<file path="config.mk">
export PLATFORM = asap7
export DESIGN_NAME = shifter_pipe
export DESIGN_NICKNAME = d
export VERILOG_FILES = /design/src/rtl/shifter_pkg.sv /design/src/rtl/shifter_pipe_stage.sv /design/src/rtl/shifter_pipe.sv
export SDC_FILE = /design/constraint.sdc
export NUM_CORES = 1
export LEC_CHECK = 0
export ABC_AREA = 0
export ABC_CLOCK_PERIOD_IN_PS = 705
export BUFFER_PORTS_ARGS = -buffer_cell BUFx2_ASAP7_75t_R
export CORE_MARGIN = 0.75
export CORE_UTILIZATION = 56
export CORNER = WC
export CTS_CLUSTER_DIAMETER = 15
export DETAILED_ROUTE_END_ITERATION = 7
export HOLD_SLACK_MARGIN = 10.0
export PLACE_DENSITY = 0.78
export SLEW_MARGIN = 20
export SYNTH_ARGS = -nofsm -noshare
export SYNTH_HDL_FRONTEND = slang
export SYNTH_HIERARCHICAL = 1
export SYNTH_MINIMUM_KEEP_SIZE = 0
export SYNTH_SLANG_ARGS = --single-unit
</file>
<file path="constraint.sdc">
# times in ps, capacitances in fF
create_clock -name clk -period 705 [get_ports clk]
set_clock_uncertainty 20 [all_clocks]
set_input_delay 141 -clock clk [delete_from_list [all_inputs] [get_ports clk]]
set_output_delay 141 -clock clk [all_outputs]
set_load 2 [all_outputs]
</file>
<file path="src/rtl/shifter_pkg.sv">
`default_nettype none
// ============================================================================
// Module      : shifter_pkg
// Description : Shared types and elaboration helpers for the pipelined shifter.
// Revision    : 1.0
// ============================================================================
package shifter_pkg;

    typedef enum logic [2:0] {
        SRL = 3'd0,
        SLL = 3'd1,
        SRA = 3'd2,
        ROR = 3'd3,
        ROL = 3'd4
    } shift_mode_e;

    localparam int unsigned c_MODE_W = 3;

    // ceil(log2(width) / stages): shift levels handled by each register stage.
    function automatic int unsigned levels_per_stage(input int unsigned width,
                                                     input int unsigned stages);
        return ($clog2(width) + stages - 1) / stages;
    endfunction

    // Source bit index for bit bit_idx of a width-bit reversed word.
    function automatic int unsigned rev_index(input int unsigned bit_idx,
                                              input int unsigned width);
        return width - 1 - bit_idx;
    endfunction

endpackage
`default_nettype wire

</file>
<file path="src/rtl/shifter_pipe_stage.sv">
`default_nettype none
// ============================================================================
// Module      : shifter_pipe_stage
// Description : One group of right-shift/rotate levels followed by its
//               register slice and valid/advance handshake.
// Revision    : 1.0
// ============================================================================
module shifter_pipe_stage
    import shifter_pkg::*;
#(
    parameter int WIDTH       = 32,
    parameter int TAG_W       = 4,
    parameter int AMT_W       = 6,
    parameter int FIRST_LEVEL = 0,
    parameter int NUM_LEVELS  = 1
) (
    input  logic             clk,
    input  logic             rst,
    input  logic             i_valid,
    input  logic [WIDTH-1:0] i_data,
    input  logic             i_sticky,
    input  logic [2:0]       i_mode,
    input  logic [AMT_W-1:0] i_amt,
    input  logic [TAG_W-1:0] i_tag,
    input  logic             i_illegal,
    input  logic             i_next_advance,
    output logic             o_advance,
    output logic             o_valid,
    output logic [WIDTH-1:0] o_data,
    output logic             o_sticky,
    output logic [2:0]       o_mode,
    output logic [AMT_W-1:0] o_amt,
    output logic [TAG_W-1:0] o_tag,
    output logic             o_illegal
);

    localparam logic [WIDTH-1:0] c_ONES = '1;

    logic             r_valid;
    logic [WIDTH-1:0] r_data;
    logic             r_sticky;
    logic [2:0]       r_mode;
    logic [AMT_W-1:0] r_amt;
    logic [TAG_W-1:0] r_tag;
    logic             r_illegal;

    logic [WIDTH-1:0] w_data;
    logic [WIDTH-1:0] w_drop;
    logic             w_sticky;
    logic             w_fill;
    logic             w_rot;
    logic             w_right;
    int               w_sh;

    // Every mode is a right shift here; left modes arrive bit-reversed.
    always_comb begin
        w_data   = i_data;
        w_sticky = i_sticky;
        w_drop   = '0;
        w_fill   = 1'b0;
        w_sh     = 0;
        w_rot    = (i_mode == ROR) || (i_mode == ROL);
        w_right  = (i_mode == SRL) || (i_mode == SRA);
        for (int k = 0; k < NUM_LEVELS; k++) begin
            if (i_amt[FIRST_LEVEL + k]) begin
                w_sh   = 1 << (FIRST_LEVEL + k);
                w_fill = (i_mode == SRA) && w_data[WIDTH-1];
                w_drop = w_data & ~(c_ONES << w_sh);
                if (w_rot) begin
                    w_data = (w_data >> w_sh) | (w_data << (WIDTH - w_sh));
                end else begin
                    w_data = (w_data >> w_sh) | (w_fill ? ~(c_ONES >> w_sh) : '0);
                    if (w_right) begin
                        w_sticky = w_sticky | (|w_drop);
                    end
                end
            end
        end
    end

    assign o_advance = ~r_valid | i_next_advance;

    always_ff @(posedge clk) begin
        if (rst) begin
            r_valid   <= 1'b0;
            r_data    <= '0;
            r_sticky  <= 1'b0;
            r_mode    <= '0;
            r_amt     <= '0;
            r_tag     <= '0;
            r_illegal <= 1'b0;
        end else if (o_advance) begin
            r_valid <= i_valid;
            if (i_valid) begin
                r_data    <= w_data;
                r_sticky  <= w_sticky;
                r_mode    <= i_mode;
                r_amt     <= i_amt;
                r_tag     <= i_tag;
                r_illegal <= i_illegal;
            end
        end
    end

    assign o_valid   = r_valid;
    assign o_data    = r_data;
    assign o_sticky  = r_sticky;
    assign o_mode    = r_mode;
    assign o_amt     = r_amt;
    assign o_tag     = r_tag;
    assign o_illegal = r_illegal;

endmodule
`default_nettype wire

</file>
<file path="src/rtl/shifter_pipe.sv">
`default_nettype none
// ============================================================================
// Module      : shifter_pipe
// Description : Parametrised pipelined barrel shifter (SRL/SLL/SRA/ROR/ROL)
//               with sticky output and valid/ready stream handshake.
// Revision    : 1.0
// ============================================================================
module shifter_pipe
    import shifter_pkg::*;
#(
    parameter int WIDTH  = 32,
    parameter int STAGES = 2,
    parameter int TAG_W  = 4
) (
    input  logic                 clk,
    input  logic                 rst,
    input  logic                 in_valid,
    output logic                 in_ready,
    input  logic [WIDTH-1:0]     data_in,
    input  logic [$clog2(WIDTH):0] shift_amount,
    input  logic [2:0]           mode,
    input  logic [TAG_W-1:0]     tag_in,
    output logic                 out_valid,
    input  logic                 out_ready,
    output logic [WIDTH-1:0]     data_out,
    output logic                 sticky_out,
    output logic                 illegal_out,
    output logic [TAG_W-1:0]     tag_out
);

    localparam int c_LVLS  = $clog2(WIDTH);
    localparam int c_AMT_W = c_LVLS + 1;
    localparam int c_LPS   = int'(levels_per_stage(WIDTH, STAGES));

    // Index 0 is the pipe entry, index s+1 the output of stage s.
    logic             w_valid   [STAGES+1];
    logic             w_adv     [STAGES+1];
    logic [WIDTH-1:0] w_data    [STAGES+1];
    logic             w_sticky  [STAGES+1];
    logic [2:0]       w_mode    [STAGES+1];
    logic [c_AMT_W-1:0] w_amt   [STAGES+1];
    logic [TAG_W-1:0] w_tag     [STAGES+1];
    logic             w_illegal [STAGES+1];

    logic [WIDTH-1:0]   w_in_rev;
    logic [WIDTH-1:0]   w_out_rev;
    logic [WIDTH-1:0]   w_entry_data;
    logic [c_AMT_W-1:0] w_entry_amt;
    logic               w_entry_sticky;
    logic               w_legal;
    logic               w_rot;
    logic               w_over;
    logic               w_fill;

    for (genvar i = 0; i < WIDTH; i++) begin : g_rev
        assign w_in_rev[i]  = data_in[rev_index(i, WIDTH)];
        assign w_out_rev[i] = w_data[STAGES][rev_index(i, WIDTH)];
    end

    // Over-range shifts collapse to a fill word up front; the levels then only
    // move fill bits, so the result and sticky stay correct.
    always_comb begin
        w_legal        = (mode <= ROL);
        w_rot          = (mode == ROR) || (mode == ROL);
        w_over         = w_legal && !w_rot && shift_amount[c_LVLS];
        w_fill         = (mode == SRA) && data_in[WIDTH-1];
        w_entry_amt    = w_legal ? shift_amount : '0;
        w_entry_sticky = w_over && ((mode == SRL) || (mode == SRA)) && (|data_in);
        if (w_over) begin
            w_entry_data = {WIDTH{w_fill}};
        end else if ((mode == SLL) || (mode == ROL)) begin
            w_entry_data = w_in_rev;
        end else begin
            w_entry_data = data_in;
        end
    end

    assign w_valid[0]      = in_valid;
    assign w_data[0]       = w_entry_data;
    assign w_sticky[0]     = w_entry_sticky;
    assign w_mode[0]       = mode;
    assign w_amt[0]        = w_entry_amt;
    assign w_tag[0]        = tag_in;
    assign w_illegal[0]    = ~w_legal;
    assign w_adv[STAGES]   = out_ready;

    for (genvar s = 0; s < STAGES; s++) begin : g_stage
        localparam int c_FIRST = s * c_LPS;
        localparam int c_NUM   = (c_FIRST >= c_LVLS) ? 0 :
                                 (((c_LVLS - c_FIRST) < c_LPS) ? (c_LVLS - c_FIRST) : c_LPS);

        shifter_pipe_stage #(
            .WIDTH       (WIDTH),
            .TAG_W       (TAG_W),
            .AMT_W       (c_AMT_W),
            .FIRST_LEVEL (c_FIRST),
            .NUM_LEVELS  (c_NUM)
        ) u_stage (
            .clk            (clk),
            .rst            (rst),
            .i_valid        (w_valid[s]),
            .i_data         (w_data[s]),
            .i_sticky       (w_sticky[s]),
            .i_mode         (w_mode[s]),
            .i_amt          (w_amt[s]),
            .i_tag          (w_tag[s]),
            .i_illegal      (w_illegal[s]),
            .i_next_advance (w_adv[s+1]),
            .o_advance      (w_adv[s]),
            .o_valid        (w_valid[s+1]),
            .o_data         (w_data[s+1]),
            .o_sticky       (w_sticky[s+1]),
            .o_mode         (w_mode[s+1]),
            .o_amt          (w_amt[s+1]),
            .o_tag          (w_tag[s+1]),
            .o_illegal      (w_illegal[s+1])
        );
    end

    assign in_ready    = w_adv[0];
    assign out_valid   = w_valid[STAGES];
    assign data_out    = ((w_mode[STAGES] == SLL) || (w_mode[STAGES] == ROL)) ?
                         w_out_rev : w_data[STAGES];
    assign sticky_out  = w_sticky[STAGES];
    assign illegal_out = w_illegal[STAGES];
    assign tag_out     = w_tag[STAGES];

endmodule
`default_nettype wire

</file>
==> run metrics, run 1 <==
status=complete, no violations; Final Max Slew Viols=0; Post-CTS Hold Buffers=0; Hold Path Stages=3; Hold Path Class=input port to flip-flop; CP Depth=7; chip width=15.8 um; CTS Buffer Depth=2; post-cts gate resize count=0; Least-Margin Pin Slew=205 ps; CP Class=flip-flop to output pin; worst reg-to-reg path cell count=5; Root Buffer=BUFx4; vias=8858; Core ar.=approximately 200 um^2; TritonCTS clock tree=built; Synth warnings=34; Final setup viols=0; ratio of cells with drive above 1 in the final layout=0.400; worst endpoint required time=around 540 ps; Die Y=roughly 16 um; Final WS setup=71.7 ps; Max-Cap Viols=0; Post-Syn Instances=between 1000 and 1500; Area Growth Syn to Fin=1.33%; Worst slew margin=0.360; crit start category=flip-flop; final-stage net count=about 1100; vias in the first global route=between 7000 and 8000; CP most frequent cell=BUFx2; Final Non-Filler Cells=around 1200; first-pass GRT wire length=around 3600 um; max incr delay on CP=81 ps; Synth Area per Inst=0.109 um^2; Syn Nets=approximately 1100; mapped cell area=~110 um^2; Critical Path Fanout Max=32; Leakage=between 1000 and 1500 nW; Core Rows=52; Sink Count=between 80 and 90; routability congestion estimate from global placement=around 0.57; crit-path cells=INVx1 > XNOR2x2 > NOR2x1 > BUFx2 > AND2x2 > AO21x1 > BUFx2; Setup TNS=0 ps; largest net degree at the start of global routing=55; critical path's slowest cell=BUFx2; RSZ-0062 raised after global routing=false; placed insts=1135; cell family with most CP delay=buffers and inverters; antenna cell count=0; initial DRC count=roughly 330; HPWL after DPL=between 1500 and 2000 um; wire per inst=about 1.9 um; total gr overflow=0; Clk Latency, worst-skew pair=between 90 and 100 ps; CTS clock-pin slew for the worst setup and hold paths=roughly 37 ps; VDD IR max=between 0.001 and 0.0015 V; post-CTS setup buffer count=0; final hold vios=0; H-tree depth=3; gr usage total=0.108; fin crit share=0.898; IO buf count=88; Buf/Inv on CP=3; post-route antenna net violation count=0; Starting Density=0.573; CP endpoint kind=output pin; f_max=1580 MHz; DRC Markers=0; PwrDens=slightly below 3000 nW/um^2; die area=~250 um^2; Worst Path Arrival=472 ps; total routed wirelength=roughly 2200 um; Period minus WS final=633 ps; Place WS=roughly 43 ps; routed vias/inst=just under 8; First-pass DRT Iterations=4; # IOs=about 90; TritonCTS buffer count=9
[power by group]
group / internal, W / switching (W) / leakage [nW]
Sequential: 0.000125 / 0.00000373 / 237
Combinational: 0.0000633 / 0.0000684 / 1170
Clock: 0.0000442 / 0.0000360 / 38.9
[through the flow]
step                      instance area (um^2)  hold WS (ps)  utilization  power, W
after floorplan                            115          62.5            -  0.000255
after global placement                     114          65.2        0.570  0.000264
after detailed placement                   114          66.0        0.570  0.000265
after CTS                                  116          59.8        0.580  0.000342
after global routing                       116          56.2        0.580  0.000353
final                                      116          62.3        0.580  0.000342
[layout make-up]
class	count	area, um^2
Tap cell	104	3.03
Clock buffer	16	2.13
Multi-Input combinational cell	705	71.7
Sequential cell	86	25.1
Inverter	130	5.74
Fill cell	1160	84.0
Timing Repair Buffer	110	8.53
[registers in the layout, indices dropped and copies added (netlist names)]
register	flops
g_stage.u_stage/o_valid	2
g_stage.u_stage/o_illegal	2
g_stage.u_stage/o_sticky	2
g_stage.u_stage/o_tag	8
g_stage.u_stage/o_mode	6
g_stage.u_stage/o_data	64
g_stage.u_stage/o_amt	2
[routing by layer]
layer	part of all wire	vias up	wire [um]	GRT usage
M1	-	3627	-	-
M2	0.40	4677	884	0.259
M3	0.50	513	1120	0.223
M4	0.081	41	181	0.0166
M5	0.018	0	40	0.0228
M6	0	0	0	0
M7	0	-	0	0
[layout by cell type, fill, tap and decap left out, types with 3 or more instances in the layout]
cell	instances
INVx1	126
AO21x1	116
OA211x2	114
BUFx2	100
AND2x2	88
AND3x1	86
DFFHQNx1	86
OR3x1	65
OA21x2	47
NAND2x1	41
AOI211x1	27
OR2x2	25
AOI21x1	19
OR4x1	14
OAI21x1	10
NOR2x1	10
OR5x1	9
BUFx4	9
AO221x1	6
OA22x2	6
BUFx10	5
OA31x2	5
BUFx6f	5
INVx2	4
BUFx3	4
AND5x1	3
[tightest hold or removal path, cell delays in order]
cell and delay (ps):
BUFx2 28, INVx1 15, AOI21x1 14
[path summary, 6_finish.rpt]
| path | startpoint | to | slack [ps] |
|---|---|---|---|
| worst max register to register | g_stage[0].u_stage/o_amt[4] | g_stage[1].u_stage/o_sticky | 175 |
| worst min-delay path | in_valid | g_stage[0].u_stage/o_valid | 62 |
| worst min register to register | g_stage[0].u_stage/o_data[24] | g_stage[0].u_stage/o_data[24] | 66 |
| worst max-delay path | g_stage[1].u_stage/o_mode[0] | data_out[6] | 72 |
(Power assumes the default switching activity.)
==> inputs of run 2 (changes only) <==
--- a/config.mk
+++ b/config.mk
@@ -5,17 +5,16 @@
 export SDC_FILE = /design/constraint.sdc
 export NUM_CORES = 1
 export LEC_CHECK = 0
-export ABC_AREA = 0
+export ABC_AREA = 1
 export ABC_CLOCK_PERIOD_IN_PS = 705
-export BUFFER_PORTS_ARGS = -buffer_cell BUFx2_ASAP7_75t_R
 export CORE_MARGIN = 0.75
 export CORE_UTILIZATION = 56
 export CORNER = WC
 export CTS_CLUSTER_DIAMETER = 15
 export DETAILED_ROUTE_END_ITERATION = 7
+export DONT_BUFFER_PORTS = 1
 export HOLD_SLACK_MARGIN = 10.0
-export PLACE_DENSITY = 0.78
-export SLEW_MARGIN = 20
+export PLACE_DENSITY = 0.74
 export SYNTH_ARGS = -nofsm -noshare
 export SYNTH_HDL_FRONTEND = slang
 export SYNTH_HIERARCHICAL = 1
==> run metrics, run 2 <==
Final Max Slew Viols=0 (unchanged); Hold Path Class=input port to flip-flop; most common cell after layout, fill and taps aside=INVx1; antenna cell count=0 (unchanged); DRC Markers=0 (unchanged); Synth Area per Inst=0.107 um^2 (-1.7%); Worst Path Arrival=482 ps (+10 ps); Synth warnings=34 (unchanged); H-tree depth=3 (unchanged); worst endpoint required time=544 ps (about the same); VDD IR max=0.000987 V (-32%); Die Y=15.8 um (+0.25%); fin crit share=0.912 (+0.0138); CP Class=flip-flop to output pin; Post-Syn Instances=1074 (+2.3%); crit-path cells=INVx1 > XNOR2x1 > NOR2x2 > BUFx6f > NOR2x1 > AO21x1; status=complete, no violations; Critical Path Fanout Max=33 (+3.1%); # IOs=89 (unchanged); CTS clock-pin slew for the worst setup and hold paths=42 ps (+6 ps); Largest register FFs=64 (unchanged); critical path's slowest cell=DFFHQNx1; Area Growth Syn to Fin=-0.139%; IO buf count=0 (-100%); mapped cell area=115 um^2 (+0.53%); gr usage total=0.109 (+0.00139); Root Buffer=BUFx4; commonest non-fill, non-tap cells in the layout=159 x INVx1, 123 x NOR2x1, 115 x OAI21x1; Worst slew margin=0.278 (-0.0825); total gr overflow=0 (unchanged); placed insts=1116 (-1.7%); Sink Count=86 (unchanged); Syn Nets=1123 (+2.2%); Setup TNS=0 ps (unchanged); total routed wirelength=2200 um (-1.1%); HPWL after DPL=1730 um (+0.49%); Least-Margin Pin Slew=231 ps (+26.4 ps); routed vias/inst=7.26 (-5.7%); routability congestion estimate from global placement=0.572 (+0.11%); PnR Total Power=0.000336 W (-1.6%); Worst R2R Start=g_stage[1].u_stage/o_valid; placed inst area=113 um^2 (-0.86%); final-stage net count=1075 (-1.5%); final hold vios=0 (unchanged); TritonCTS buffer count=9 (unchanged); PwrDens=2920 nW/um^2 (-0.67%); Period minus WS final=643 ps (+9.70 ps); post-route antenna net violation count=0 (unchanged); CP endpoint kind=output pin; Final Non-Filler Cells=1135 (-1.4%); worst setup path start=g_stage[1].u_stage/o_mode[2]; First-pass DRT Iterations=3 (-1); CTS Buffer Depth=2 (unchanged); post-cts gate resize count=0 (unchanged); Core ar.=201 um^2 (+0.38%); Final Core Density=0.573 (-0.00756); first-pass GRT wire length=3570 um (-1.1%); RSZ-0062 raised after global routing=false; chip width=15.8 um (+0.25%); Clk Latency, worst-skew pair=97 ps (+4 ps); post-CTS setup buffer count=0 (unchanged); largest net degree at the start of global routing=44 (-20%); Leakage=1330 nW (-7.5%); wire per inst=1.94 um (+0.27%); f_max=1560 MHz (-1.5%); vias in the first global route=7507 (-3.6%); initial DRC count=166 (-50%); Hold Crit Start=rst; ratio of cells with drive above 1 in the final layout=0.215 (-0.185); max incr delay on CP=81 ps (about the same); Core Rows=52 (unchanged); Post-CTS Hold Buffers=2 (+2); Starting Density=0.574 (+0.000885); Max-Cap Viols=0 (unchanged); crit start category=flip-flop; die area=251 um^2 (+0.49%); cell area after layout=115 um^2 (-0.93%); vias=8240 (-7.0%); Final setup viols=0 (unchanged); TritonCTS clock tree=built
[run 2: worst max-delay path: cells and delay by family (launching register included)]
family / cells / cell delay (ps)
AND/OR/NAND/NOR: 2 / 102
buffers and inverters: 2 / 102
flip-flops: 1 / 81
AO/OA/AOI/OAI: 1 / 46
XOR/XNOR: 1 / 41
[run 2: per-stage QoR]
stage | setup slack [ps] | hold slack [ps]
2_1_floorplan | 158 | 75.1
3_3_place_gp | 90.5 | 77.0
3_5_place_dp | 83.8 | 76.7
4_1_cts | 60.8 | 10.9
5_1_grt | 36.3 | 13.2
6_report | 62.0 | 18.0
[run 2: layer usage]
layer	track usage	up-vias	share of wire	wire length, um
M7	0	-	0	0
M6	0	0	0	0
M5	0.0249	0	0.029	64
M4	0.0238	64	0.090	198
M3	0.229	364	0.50	1100
M2	0.250	4453	0.38	833
M1	-	3359	-	-
[run 2: final cells by class]
cell class / count / area, um^2
Tap cell: 104 / 3.03
Clock inverter: 5 / 0.481
Timing Repair Buffer: 20 / 1.92
Sequential cell: 86 / 25.1
Fill cell: 1149 / 85.8
Inverter: 171 / 7.68
Clock buffer: 11 / 1.33
Multi-Input combinational cell: 738 / 75.6
[run 2: power breakdown]
group	internal (W)	leakage, nW	switching (W)
Clock	0.0000307	31.5	0.0000416
Sequential	0.000125	233	0.00000262
Combinational	0.0000526	1070	0.0000826
[run 2: path summary, 6_finish.rpt]
path,to,slack (ps),cells past startpoint
min,g_stage[1].u_stage/o_data[8],18,1
min reg2reg,g_stage[1].u_stage/o_sticky,73,3
max reg2reg,g_stage[0].u_stage/o_data[20],181,7
max,data_out[3],62,6
==> inputs of run 3 (changes only) <==
--- a/config.mk
+++ b/config.mk
@@ -14,7 +14,10 @@
 export DETAILED_ROUTE_END_ITERATION = 7
 export DONT_BUFFER_PORTS = 1
 export HOLD_SLACK_MARGIN = 10.0
+export MAX_ROUTING_LAYER = M5
 export PLACE_DENSITY = 0.74
+export SKIP_CTS_REPAIR_TIMING = 1
+export SLEW_MARGIN = 40
 export SYNTH_ARGS = -nofsm -noshare
 export SYNTH_HDL_FRONTEND = slang
 export SYNTH_HIERARCHICAL = 1
==> run metrics, run 3 (synthesis results as in run 2) <==
crit-path cells=INVx1 > XNOR2x1 > NOR2x2 > BUFx6f > NOR2x1 > AO21x1; Fillers=1179 (+2.6%); DR WL M3=1090 um (-1.3%); most common cell after layout, fill and taps aside=INVx1; Power Internal=0.000206 W (-1.1%); Root Buffer=BUFx4; final hold vios=0 (unchanged); die area=251 um^2 (unchanged); PwrDens=2890 nW/um^2 (-0.97%); gr usage total=0.142 (+0.0331); post-route antenna net violation count=0 (unchanged); Worst R2R Start=g_stage[0].u_stage/o_amt[3]; routability congestion estimate from global placement=0.604 (+5.6%); first-pass GRT wire length=3560 um (-0.20%); worst hold slack=26.0 ps (+8.01 ps); Core Rows=52 (unchanged); routed vias/inst=7.24 (-0.27%); TritonCTS clock tree=built; clock share of power=0.212 (-0.003); total gr overflow=0 (unchanged); status=complete, no violations; largest net degree at the start of global routing=47 (+6.8%); crit start category=flip-flop; Worst slew margin=0.398 (+0.120); chip width=15.8 um (unchanged); CTS clock-pin slew for the worst setup and hold paths=45 ps (+3 ps); f_max=1550 MHz (-0.56%); HPWL after DPL=1740 um (+0.65%); CP Class=flip-flop to output pin; Final Max Slew Viols=0 (unchanged); First-pass DRT Iterations=4 (+1); worst endpoint required time=544 ps (about the same); Largest register FFs=64 (unchanged); Sink Count=86 (unchanged); register area=25.1 um^2 (unchanged); M4 Wirelength=190 um (-4.0%); critical path's slowest cell=DFFHQNx1; worst setup path start=g_stage[1].u_stage/o_mode[0]; Setup TNS=0 ps (unchanged); part of the power in registers=0.379 (about the same); Area Growth Syn to Fin=0.885%; antenna cell count=0 (unchanged); Worst Path Arrival=486 ps (+4 ps); M2 Routed Length=837 um (+0.48%); switch share=0.384 (+0.00715); Leakage=1370 nW (+2.3%); Period minus WS final=647 ps (+3.62 ps); vias in the first global route=7447 (-0.80%); fin crit share=0.917 (+0.00514); RSZ-0062 raised after global routing=false; IO buf count=0 (unchanged); initial DRC count=188 (+13%); vias=8254 (+0.17%); Buf/Inv on CP=2 (unchanged); Starting Density=0.574 (unchanged); Final setup viols=0 (unchanged); TritonCTS buffer count=9 (unchanged); commonest non-fill, non-tap cells in the layout=157 x INVx1, 123 x NOR2x1, 115 x OAI21x1; Hold Path Class=input port to flip-flop; CP endpoint kind=output pin; # IOs=89 (unchanged); Die Y=15.8 um (unchanged); Least-Margin Pin Slew=193 ps (-38.4 ps); total routed wirelength=2200 um (-0.18%); final-stage net count=1080 (+0.47%); wire per inst=1.93 um (-0.62%); CTS Buffer Depth=2 (unchanged); net switching power figure=0.000129 W (+1.9%); Hold Crit Start=rst; H-tree depth=3 (unchanged); max incr delay on CP=83 ps (+2 ps); combinational share of power=0.409 (+0.004); VDD IR max=0.00101 V (+2.6%); DRC Markers=0 (unchanged); multi-input logic area=75.6 um^2 (unchanged); Clk Latency, worst-skew pair=98 ps (about the same); ratio of cells with drive above 1 in the final layout=0.221 (+0.00572); Critical Path Fanout Max=33 (unchanged); Max-Cap Viols=0 (unchanged); Core ar.=201 um^2 (unchanged); cell family with most CP delay=buffers and inverters
## run 3: cell types whose count changed in the layout (fill, tap and decap cells not counted)
cell,change
CKINVDCx6p67,+1
BUFx12,+2
INVx6,+2
INVx1,-2
BUFx2,-3
INVx5,-2
INVx3,+1
BUFx6f,+3
INVx2,+1
BUFx4,+1
BUFx3,+2
BUFx10,-1
## run 3: cell type report
cell class | instances | share of cell area
Clock inverter | 6 | 0.00740
Clock buffer | 10 | 0.00966
Timing Repair Buffer | 25 | 0.0248
Multi-Input combinational cell | 738 | 0.650
Tap cell | 104 | 0.0261
Sequential cell | 86 | 0.216
Inverter | 171 | 0.0665
## run 3: metrics by stage
step / utilization / cell area [um^2] / cells / setup WS [ps] / total power, W
after global placement: 0.564 / 113 / 1117 / 91.3 / 0.000267
after floorplan: - / 115 / 1074 / 158 / 0.000261
after detailed placement: 0.566 / 114 / 1121 / 95.6 / 0.000269
after CTS: 0.576 / 116 / 1137 / 56.3 / 0.000336
after global routing: 0.579 / 116 / 1140 / 32.0 / 0.000348
final: 0.579 / 116 / 1140 / 58.3 / 0.000337
## run 3: path summary, 6_finish.rpt
| check | end | slack, ps | depth (start not counted) |
|---|---|---|---|
| setup / recovery | data_out[5] | 58 | 6 |
| hold / removal | g_stage[0].u_stage/o_valid | 26 | 1 |
| setup reg to reg | g_stage[1].u_stage/o_sticky | 177 | 12 |
| hold reg to reg | g_stage[1].u_stage/o_sticky | 71 | 3 |
## run 3: power groups by stage
stage / Clock [W] / Sequential (W) / Combinational [W]
2_1_floorplan: 0 / 0.000132 / 0.000129
3_3_place_gp: 0 / 0.000132 / 0.000135
3_5_place_dp: 0 / 0.000133 / 0.000136
4_1_cts: 0.0000715 / 0.000128 / 0.000137
5_1_grt: 0.0000748 / 0.000128 / 0.000145
6_report: 0.0000713 / 0.000128 / 0.000138
## run 3: per-layer routing
metal | vias to the layer above | track usage | part of all wire
M1 | 3370 | - | -
M2 | 4454 | 0.257 | 0.38
M3 | 365 | 0.224 | 0.50
M4 | 65 | 0.0198 | 0.087
M5 | 0 | 0.0286 | 0.036
M6 | 0 | - | 0
M7 | - | - | 0
